File: config.mk
export PLATFORM = ihp-sg13g2
export DESIGN_NAME = sm_2c_lane_converter
export DESIGN_NICKNAME = d
export VERILOG_FILES = /design/src/rtl/sm_2c_lane_converter.sv
export SDC_FILE = /design/constraint.sdc
export NUM_CORES = 1
export LEC_CHECK = 0
export BUFFER_PORTS_ARGS = -buffer_cell sg13g2_buf_4
export CORE_UTILIZATION = 58
export DETAILED_ROUTE_END_ITERATION = 8
export GPL_ROUTABILITY_DRIVEN = 0
export PLACE_DENSITY = 0.83
export SLEW_MARGIN = 10
export SYNTH_ARGS = -nofsm -noshare
export SYNTH_HDL_FRONTEND = slang
export SYNTH_SLANG_ARGS = --single-unit
export TNS_END_PERCENT = 5
File: constraint.sdc
create_clock -name clk -period 3.78 [get_ports clk]
set_clock_uncertainty 0.1 [all_clocks]
set_input_delay 0.189 -clock clk [delete_from_list [all_inputs] [get_ports clk]]
set_output_delay 0.189 -clock clk [all_outputs]
set_load 0.1 [all_outputs]
File: src/rtl/sm_2c_lane_converter.sv
// Multi-lane sign-magnitude <-> two's-complement converter with a one-deep registered
// valid/ready output stage and a saturating count of exception-flagged lanes.
module sm_2c_lane_converter #(
  parameter int DATA_WIDTH = 8,
  parameter int LANES      = 4,
  parameter int CNT_WIDTH  = 8
) (
  input  logic                        clk,
  input  logic                        rst,
  input  logic                        in_valid,
  output logic                        in_ready,
  input  logic                        in_mode,
  input  logic [LANES*DATA_WIDTH-1:0] in_data,
  output logic                        out_valid,
  input  logic                        out_ready,
  output logic                        out_mode,
  output logic [LANES*DATA_WIDTH-1:0] out_data,
  output logic [LANES-1:0]            out_flags,
  output logic [CNT_WIDTH-1:0]        err_count,
  input  logic                        clr_count
);

  localparam int W  = DATA_WIDTH;
  localparam int SW = CNT_WIDTH + $clog2(LANES + 1) + 1;
  localparam logic [SW-1:0] CNT_MAX = SW'({CNT_WIDTH{1'b1}});

  // Returns {flag, converted lane}
  function automatic logic [W:0] sm_to_2c(input logic [W-1:0] x);
    logic [W-1:0] mag;
    logic [W:0]   res;
    mag = {1'b0, x[W-2:0]};
    res = {1'b0, mag};
    if (x[W-1]) begin
      if (mag == '0) res = {1'b1, {W{1'b0}}};
      else           res = {1'b0, ~mag + 1'b1};
    end
    return res;
  endfunction

  // The most negative code has no sign-magnitude form; it saturates to all ones
  function automatic logic [W:0] tc_to_sm(input logic [W-1:0] x);
    logic [W-1:0] neg;
    logic [W:0]   res;
    neg = ~x + 1'b1;
    res = {1'b0, x};
    if (x[W-1]) begin
      if (x[W-2:0] == '0) res = {1'b1, {W{1'b1}}};
      else                res = {1'b0, 1'b1, neg[W-2:0]};
    end
    return res;
  endfunction

  logic                        out_valid_d, out_valid_q;
  logic                        out_mode_d,  out_mode_q;
  logic [LANES*DATA_WIDTH-1:0] out_data_d,  out_data_q;
  logic [LANES-1:0]            out_flags_d, out_flags_q;
  logic [CNT_WIDTH-1:0]        err_count_d, err_count_q;

  logic [LANES*DATA_WIDTH-1:0] conv_data;
  logic [LANES-1:0]            conv_flags;
  logic [SW-1:0]               pop;
  logic [SW-1:0]               cnt_sum;
  logic                        accept;

  assign in_ready = !rst && (!out_valid_q || out_ready);
  assign accept   = in_valid && in_ready;

  always_comb begin
    logic [W:0] lane_res;
    conv_data  = '0;
    conv_flags = '0;
    pop        = '0;
    lane_res   = '0;
    for (int i = 0; i < LANES; i++) begin
      if (in_mode) lane_res = tc_to_sm(in_data[i*W +: W]);
      else         lane_res = sm_to_2c(in_data[i*W +: W]);
      conv_data[i*W +: W] = lane_res[W-1:0];
      conv_flags[i]       = lane_res[W];
      pop                 = pop + SW'(lane_res[W]);
    end
  end

  always_comb begin
    out_valid_d = out_valid_q;
    out_mode_d  = out_mode_q;
    out_data_d  = out_data_q;
    out_flags_d = out_flags_q;
    err_count_d = err_count_q;
    cnt_sum     = '0;

    if (accept) begin
      out_valid_d = 1'b1;
      out_mode_d  = in_mode;
      out_data_d  = conv_data;
      out_flags_d = conv_flags;
      // Clear applies before the new flags are added
      cnt_sum     = (clr_count ? '0 : SW'(err_count_q)) + pop;
      err_count_d = (cnt_sum > CNT_MAX) ? {CNT_WIDTH{1'b1}} : cnt_sum[CNT_WIDTH-1:0];
    end else begin
      if (out_ready) out_valid_d = 1'b0;
      if (clr_count) err_count_d = '0;
    end
  end

  always_ff @(posedge clk) begin
    if (rst) begin
      out_valid_q <= 1'b0;
      out_mode_q  <= 1'b0;
      out_data_q  <= '0;
      out_flags_q <= '0;
      err_count_q <= '0;
    end else begin
      out_valid_q <= out_valid_d;
      out_mode_q  <= out_mode_d;
      out_data_q  <= out_data_d;
      out_flags_q <= out_flags_d;
      err_count_q <= err_count_d;
    end
  end

  assign out_valid = out_valid_q;
  assign out_mode  = out_mode_q;
  assign out_data  = out_data_q;
  assign out_flags = out_flags_q;
  assign err_count = err_count_q;

endmodule

**After elaboration in Yosys (flattened, before gate mapping)**

Index checks and enable logic that the tools add are counted.

- Register bits: 46
- Bits in writable memories: 0
- Latch bits: 0
- Input bits: 38
- Word-level logic and storage cells: 63
- ROM bits: 0
- Memories: 0

- Multiplexer cells: 26
- Shift operators: 0
- Bitwise operators: 8
- $lt $le $gt $ge: 1
- Reductions and logical operators: 11
- Div/mod/pow operators: 0
- Equal/unequal tests: 0
- $mul: 0
- Add/subtract/negate cells: 12

Operator list:

| operator | number |
|---|---|
| 2-to-1 mux 9 bit | 20 |
| adder 8 x 1 -> 8 bit, second input constant | 4 |
| 2-to-1 mux 8 bit | 4 |
| inverter 7 -> 8 bit | 4 |
| adder 7 x 1 -> 7 bit, second input constant | 4 |
| zero test 7 bit | 4 |
| inverter 7 bit | 4 |
| adder 8 x 4 -> 9 bit | 1 |
| greater-than comparator 9 x 8 -> 1 bit, second input constant | 1 |
| adder 3 x 1 -> 4 bit | 1 |
| nonzero test 2 bit | 2 |
| adder 2 x 1 -> 3 bit | 1 |
| adder 1 x 1 -> 2 bit | 1 |
| logical AND 1 bit | 2 |
| zero test 1 bit | 2 |
| 2-to-1 mux 1 bit | 2 |
| logical OR 1 bit | 1 |

**Longest topological paths before layout**

Gate-level depths: netlist of run 1.

- Depth in word-level cells: 12
- Gate-level depth with buffers: 10
- Depth with buffers taken out: 8

**Worst setup path before layout of run 1**

Ideal clock, no wire load.

- Path kind: reg2reg
- From: register out_valid_q, in the netlist out_valid
- To: register err_count_q[5], in the netlist err_count[5]
- Slack: 1554 ps
- Arrival: 1994 ps
- Cell stages (with the launch flop): 9
- Setup time: 132 ps
- Cell sequence: dfrbpq_1 -> a21oi_1 -> and2_1 -> buf_1 -> nand3_1 -> or2_1 -> a221oi_1 -> a21oi_1 -> nor3_1

- Word-level cells in the longest chain between the ends: 5
- Elaborated cells between the ends (all ways): 6
- Classes of those cells: mux: 1; reduce/logical: 5

Ends and longest elaborated chain:

| what | RTL line | RTL |
|---|---|---|
| from (decl) | 53 | `logic out_valid_d, out_valid_q;` |
| from (signal assigned) | 113 | `out_valid_q <= out_valid_d;` |
| zero test 1 bit (*) | 65 | `assign in_ready = !rst && (!out_valid_q \|\| out_ready);` |
| logical OR 1 bit (*) | 65 |  |
| logical AND 1 bit (*) | 65 |  |
| named net in_ready | 11 | `output logic in_ready,` |
| logical AND 1 bit (*) | 66 | `assign accept = in_valid && in_ready;` |
| 2-to-1 mux 8 bit or nonzero test 2 bit (tied branches) | n/a |  |
| to (signal assigned) | 117 | `err_count_q <= err_count_d;` |
| to (decl) | 57 | `logic [CNT_WIDTH-1:0] err_count_d, err_count_q;` |

Mark *: on every way through the listed nets, which the timed path passes. The rest lies on a longest branch.
A chain may end at the register's enable or synchronous reset.

**Final worst setup path of run 1**

- From: input port in_data[0]
- To: register err_count_q[6], in the netlist err_count[6]

- Word-level cells in the longest chain between the ends: 11
- Elaborated cells between the ends (all ways): 13
- Classes of those cells: add/sub: 4; order compare: 1; mux: 7; reduce/logical: 1

Ends and longest elaborated chain:

| what | RTL line | RTL |
|---|---|---|
| from (decl) | 13 | `input logic [LANES*DATA_WIDTH-1:0] in_data,` |
| zero test 7 bit (*) | 34, 47 |  |
| 2-to-1 mux 9 bit, on equally long branches | 34, 47 |  |
| 2-to-1 mux 9 bit, on equally long branches | 33, 46 |  |
| 2-to-1 mux 9 bit (*) | 75 | `if (in_mode) lane_res = tc_to_sm(in_data[i*W +: W]);` |
| adder 1 x 1 -> 2 bit (*) | 79 | `pop = pop + SW'(lane_res[W]);` |
| adder 2 x 1 -> 3 bit (*) | 79 |  |
| adder 3 x 1 -> 4 bit (*) | 79 |  |
| adder 8 x 4 -> 9 bit (*) | 97 | `cnt_sum = (clr_count ? '0 : SW'(err_count_q)) + pop;` |
| greater-than comparator 9 x 8 -> 1 bit | 98 | `err_count_d = (cnt_sum > CNT_MAX) ? {CNT_WIDTH{1'b1}} : cnt_sum[CNT_WIDTH-1:0];` |
| 2-to-1 mux 8 bit (*) | 98 |  |
| 2-to-1 mux 8 bit (*) | 91 | `if (accept) begin` |

Mark *: on every way between the ends. The rest lies on a longest branch, timed or not.

==> metrics.yaml, run 1 <==
floorplan:
  row_count: 24
  taps: 0
  io_pins: 85
  dieWidth_um: 129
  dieArea_um2: 16600
  die_h_um: 129
  initial_core_util: 0.603
  fp.coreArea_um2: 8490
run_status:
  status: "complete, no violations"
timing:
  finalCriticalPeriod_ps: 1800
  tns_ps: 0
  max_slew_margin: 0.833
  setup_viol: 0
  rsz0062_at_grt: "false"
  tightestPinTransition_ps: 419
  fin_crit_sh: 0.476
  fin_hold_ws_ps: 22.1
  slew_viol_final: 0
  fanout_violations: 0
  fmax_mhz: 555
  finalHoldViolations: 0
clock_tree:
  cts-resized-gates: 0
  root_buffer: "buf_4"
  clock-sinks: 46
  path_clk_slew_ps: 40
  cts_buffers: 9
  cts_hold_buf: 0
  cts_tree: "built"
  clock_path_buffers: 2
  cts_setup_buffers: 0
  htree_num_levels: 3
  clock_latency_ps: 230
detailed_routing:
  avgViaCountPerCell: 5.71
  routedLengthmetal2_mm: 5.88
  first_iter_violations: 201
  vias: 2786
  route.metal3.wl_mm: 4.58
  ant_nets: 0
  routed-wl-metal4_um: 470
  wirelength_mm: 11.0
  routed.top_layer: "Metal5"
  drc: 0
  drt_first_pass_iters: 4
  post_drt_wl_per_cell_um: 22.4
synthesis:
  syn_avg_cell_area_um2: 14.8
  yosys.area_share.simple: 0.273
  yosys.area_share.xor_xnor: 0.0623
  syn-cell-area_um2: 5120
  syn_inst: 347
  ys_seq_elements: 46
  ys_warn_count: 1
  synth_comb_area_leader: "simple AND/OR/NAND/NOR gates"
  seq_area_frac_synth: 0.440
  synthMuxAreaShare: 0.00708
  synth_compound_gate_area_share: 0.174
  yosysUniqueCellTypes: 30
setup_path:
  required_ps: 3800
  rr_worst_depth: 7
  startpoint_type: "input pin"
  arrival_ps: 1820
  endpoint: "err_count[6]$_SDFFE_PP0P_"
  critical_path_class: "in -> reg"
  path_max_fanout: 8
  cp-startpoint: "in_data[0]"
  r2r-end: "err_count[6]$_SDFFE_PP0P_"
  timing.rr.start: "err_count[0]$_SDFFE_PP0P_"
  worstSetupEndpointType: "flop"
  r2r_slack_ps: 2210
grt:
  overflow: 0
  antenna_found_initial: 0
  grt_start_max_net_pins: 9
  grt_pass1_wl_mm: 17.2
  grtUsageTotal: 0.0930
  grt_pass1_vias: 2796
flow_run:
  cap_violations: 0
place:
  port_buffers: 84
  hpwl_mm: 9.07
finish:
  nNetsFinal: 526
  layout-drive-gt1-share: 0.197
  antennaDiodeCount: 0
  syn2layout_area_growth_pct: 33.1
power_and_ir_drop:
  combPwrFrac: 0.214
  sw_frac_of_total: 0.248
  p_seq_frac: 0.614
  power.share.clock: 0.172
  p_leak_nw: 148
  p_sw_w: 0.000284
  cellPowerDensity_nw_per_um2: 168
  p_int_w: 0.000861
  vdd_ir_drop_max_mv: 2.14
worst_hold_path:
  hp-class: "in -> reg"
-- cells in the final DEF (no fill, tap or decap), types with 18 or more instances in the layout --
| cell type | synthesis | layout |
|---|---|---|
| nor2_1 | 18 | 18 |
| nand2b_1 | 25 | 25 |
| buf_1 | 22 | 23 |
| tiehi | 1 | 46 |
| o21ai_1 | 62 | 62 |
| dfrbpq_1 | 46 | 46 |
| nand2_1 | 26 | 26 |
| a21oi_1 | 24 | 24 |
| buf_4 | 0 | 93 |
| xnor2_1 | 20 | 20 |
-- metrics by stage --
stage	power, W	instances	utilization	cell area, um2	setup slack (ps)
after global placement	0.000952	477	0.786	6680	1900
after CTS	0.00115	488	0.803	6820	2030
after global routing	0.00118	488	0.803	6820	1830
after floorplan	0.000874	392	-	5450	1550
final	0.00115	488	0.803	6820	1980
after detailed placement	0.000957	477	0.786	6680	1780
-- cells in the mapped netlist --
cell,count,share of area
a21o_1,1,0.0025
nor4_2,1,0.0043
or4_1,4,0.011
tiehi,1,0.0014
xnor2_1,20,0.057
nor2_1,18,0.026
nand3b_1,16,0.040
or3_1,1,0.0025
nand3_1,12,0.021
nand2_2,1,0.0021
nand2_1,26,0.037
buf_1,22,0.031
and3_1,3,0.0074
a21oi_1,24,0.043
nand4_1,2,0.0043
mux2_1,2,0.0071
and2_1,3,0.0053
inv_1,10,0.011
a21oi_2,1,0.0028
dfrbpq_1,46,0.44
a22oi_1,5,0.011
nand2b_1,25,0.044
xor2_1,2,0.0057
or2_1,11,0.019
and4_1,2,0.0057
a221oi_1,2,0.0057
nor2b_1,5,0.0089
o21ai_1,62,0.11
nor4_1,3,0.0064
nor3_1,16,0.028
-- power by group through the flow --
stage / registers, W / logic, W / clock network, W
after global placement: 0.000710 / 0.000242 / 0
after global routing: 0.000705 / 0.000259 / 0.000220
final: 0.000703 / 0.000245 / 0.000197
after CTS: 0.000703 / 0.000246 / 0.000201
after detailed placement: 0.000712 / 0.000245 / 0
after floorplan: 0.000809 / 0.0000645 / 0
-- how the worst min path moves through the flow --
| stage | from | to | slack [ps] | cells after the start |
|---|---|---|---|---|
| finish | in_valid | out_valid$_SDFFE_PP0P_ | 20 | 3 |
| global route | in_valid | out_valid$_SDFFE_PP0P_ | 0.6 | 3 |
| CTS | in_valid | out_valid$_SDFFE_PP0P_ | 10 | 3 |
| detailed placement | out_flags[3]$_SDFFE_PP0P_ | out_flags[3]$_SDFFE_PP0P_ | 190 | 2 |
| global placement | out_data[23]$_SDFFE_PP0P_ | out_data[23]$_SDFFE_PP0P_ | 190 | 2 |
| floorplan | in_valid | out_valid$_SDFFE_PP0P_ | 180 | 2 |
-- worst max-delay path, stage by stage --
cell      delay (ps)
buf_4             60
or4_1            250
nor4_2           360
nand3b_1         270
nor3_1           150
nor3_1           110
a21oi_2          170
and4_1           220
nor3_1            40
-- layer usage --
metal,vias to the layer above,global-route usage
Metal5,-,0
Metal4,3,0.00287
Metal3,78,0.139
Metal2,1231,0.242
Metal1,1474,-
-- state kept, by name, summed over array words and instances (netlist names) --
name,cells
out_data,32
err_count,8
out_flags,4
out_mode,1
out_valid,1
-- cell families (layout without fill, tap and decap cells) --
logic type | count (synthesis) | in the layout
AND/OR/NAND/NOR | 149 | 149
buffers and inverters | 32 | 128
XOR/XNOR | 22 | 22
AO/OA/AOI/OAI | 95 | 95
other | 1 | 46
multiplexers | 2 | 2
flip-flops | 46 | 46
-- layout make-up --
| class | instances | area, um2 |
|---|---|---|
| multi-input combinational | 268 | 2650 |
| clock inverter | 2 | 10.9 |
| timing repair buffer | 107 | 1390 |
| tie | 46 | 334 |
| inverter | 10 | 54.4 |
| sequential | 46 | 2250 |
| fill | 383 | 1670 |
| clock buffer | 9 | 131 |
No activity file was read; power rests on OpenSTA's default activity.
==> inputs of run 2 (changes only) <==
Settings changed: CORE_UTILIZATION 58 to 49, PLACE_DENSITY 0.83 to 0.74.
Clock period 3.78 ns to 1.6 ns, I/O delays scaled along.
==> run 2 against run 1 <==
  * Routed wire length is 7.1% higher
  * Clock-buffer cell count is 5 higher
  * Non-clock buffer count is 37 higher
  * Sequential cell count stayed put
  * Combinational power is 150% higher
  * Die area is 13% higher
  * Register-to-register slack worse by 2000 ps
  * Design area is 6.6% higher
  * Via count is 3.7% higher
  * Critical path depth is 1 higher
  * Largest cell class unchanged
  * Highest routed layer is now Metal4
==> metrics.yaml, run 2 (same netlist as run 1, synthesis figures left out) <==
timing:
  timing.final.ws_setup_ps: 143  # -1840 ps
  slew_viol_final: 0  # unchanged
  rsz0062_at_grt: "false"
  setup_viol: 0  # unchanged
  fanout_violations: 0  # unchanged
  finalHoldViolations: 0  # unchanged
  fmax_mhz: 687
  tns_ps: 0  # unchanged
  fin_crit_sh: 0.910
  finalCriticalPeriod_ps: 1460
  tightestPinTransition_ps: 253  # -166 ps
  max_slew_margin: 0.899  # +0.0662
setup_path:
  timing.rr.start: "err_count[0]$_SDFFE_PP0P_"
  rr_worst_depth: 7  # unchanged
  arrival_ps: 1460  # -360 ps
  r2r_slack_ps: 190  # -2020 ps
  max_stage_delay_ps: 220  # -140 ps
  crit_slowest_cell: "or4_1"
  endpoint: "err_count[1]$_SDFFE_PP0P_"
  critical_path_class: "in -> reg"
  path_max_fanout: 7  # -1
  r2r-end: "err_count[1]$_SDFFE_PP0P_"
  cp-startpoint: "in_data[17]"
  worstSetupEndpointType: "flop"
  startpoint_type: "input pin"
  critical_path.cell_chain: "buf_4 > or4_1 > nor4_1 > buf_2 > a21oi_1 > o21ai_1 > nand3_1 > a21oi_2 > nand2_2 > a221oi_1"
  required_ps: 1600  # -2200 ps
worst_hold_path:
  hp-class: "in -> reg"
clock_tree:
  cts_buffers: 9  # unchanged
  clock_path_buffers: 2  # unchanged
  clock-sinks: 46  # unchanged
  path_clk_slew_ps: 50  # about the same
  clock_latency_ps: 240  # about the same
  htree_num_levels: 3  # unchanged
  root_buffer: "buf_4"
  cts_tree: "built"
place:
  pre_cts_ws_ps: -90.3  # -1870 ps
  hpwl_mm: 9.49  # +4.7%
  port_buffers: 84  # unchanged
power_and_ir_drop:
  p_leak_nw: 216  # +46%
  vdd_ir_drop_max_mv: 4.35  # +100%
  p_int_w: 0.00209  # +140%
  p_sw_w: 0.000695  # +140%
  power.share.clock: 0.186  # +0.014
  p_seq_frac: 0.596  # -0.018
  cellPowerDensity_nw_per_um2: 383  # +130%
  combPwrFrac: 0.218  # +0.004
  sw_frac_of_total: 0.249  # +0.00119
flow_run:
  cap_violations: 0  # unchanged
finish:
  syn2layout_area_growth_pct: 41.8
  antennaDiodeCount: 0  # unchanged
  layout.cells.most_common: "buf_4"
  layout-drive-gt1-share: 0.192  # -0.00427
  register_area_um2: 2260  # about the same
  largest_reg_flops: 32  # unchanged
  fill_cells: 507  # +32%
  layout_common_cells: "buf_4, o21ai_1, buf_1"
  multi_input_area_um2: 2660  # +0.34%
  nNetsFinal: 563  # +7.0%
floorplan:
  dieWidth_um: 137  # +6.4%
  row_count: 26  # +8.3%
  initial_core_util: 0.512  # -0.0910
  taps: 0  # unchanged
  io_pins: 85  # unchanged
  dieArea_um2: 18800  # +13%
  die_h_um: 137  # +6.4%
  fp.coreArea_um2: 10000  # +18%
detailed_routing:
  avgViaCountPerCell: 5.45  # -4.6%
  drt_first_pass_iters: 4  # unchanged
  vias: 2888  # +3.7%
  ant_nets: 0  # unchanged
  first_iter_violations: 177  # -12%
  drc: 0  # unchanged
  post_drt_wl_per_cell_um: 22.1  # -1.4%
  wirelength_mm: 11.7  # +7.1%
grt:
  grt_pass1_vias: 2968  # +6.2%
  antenna_found_initial: 0  # unchanged
  grt_pass1_wl_mm: 18.8  # +9.1%
  overflow: 0  # unchanged
  grt_start_max_net_pins: 9  # unchanged
  grtUsageTotal: 0.0865  # -0.00650
run_status:
  status: "complete, no violations"
-- run 2: worst min path at each step --
stage / start / endpoint / slack, ps / cells after the start
global placement: in_valid / out_valid$_SDFFE_PP0P_ / 150 / 3
CTS: in_data[6] / out_data[6]$_SDFFE_PP0P_ / 0.7 / 3
global route: in_data[21] / out_data[21]$_SDFFE_PP0P_ / 4 / 3
floorplan: in_valid / out_valid$_SDFFE_PP0P_ / 70 / 2
finish: in_data[21] / out_data[21]$_SDFFE_PP0P_ / 20 / 3
detailed placement: in_valid / out_valid$_SDFFE_PP0P_ / 160 / 3
-- run 2: worst max-delay path, delay by kind of cell --
family          cells  cell delay, ps
compound gates      4             520
simple gates        4             650
buf+inv             2             220
-- run 2: cell type report --
class,count,area share
flip-flops and latches,46,0.310
repair buffers,144,0.246
tie cells,46,0.0460
clock buffers,14,0.0230
clock inverters,2,0.00150
inverters,10,0.00749
multi-input cells,268,0.366
-- run 2: routing by layer --
layer   routed length, um  track usage
Metal2               6320        0.227
Metal3               5030        0.129
Metal4                375      0.00318
Metal5                  0            0
-- run 2: power by group through the flow --
stage               Sequential, W  Clock (W)  Combinational, W
floorplan                 0.00191          0          0.000153
global placement          0.00168          0          0.000579
detailed placement        0.00168          0          0.000586
CTS                       0.00166   0.000534          0.000606
global route              0.00166   0.000582          0.000644
finish                    0.00166   0.000518          0.000607
-- run 2: through the flow --
step / power (W) / hold WS [ps] / area [um2] / cells / util
after floorplan: 0.00207 / 74.5 / 5460 / 392 / -
after global placement: 0.00226 / 153 / 6850 / 500 / 0.685
after detailed placement: 0.00227 / 158 / 6850 / 500 / 0.685
after CTS: 0.00280 / 0.663 / 7230 / 528 / 0.723
after global routing: 0.00289 / 3.75 / 7260 / 530 / 0.726
final: 0.00279 / 16.9 / 7260 / 530 / 0.726
-- run 2: what timing repair did --
action / in CTS / in global routing
setup buffers: 0 / 0
endpoints found under the hold margin: 16 / 2
hold buffers: 12 / 2
endpoints found under the setup margin: 0 / 5
resized for setup: 0 / 1
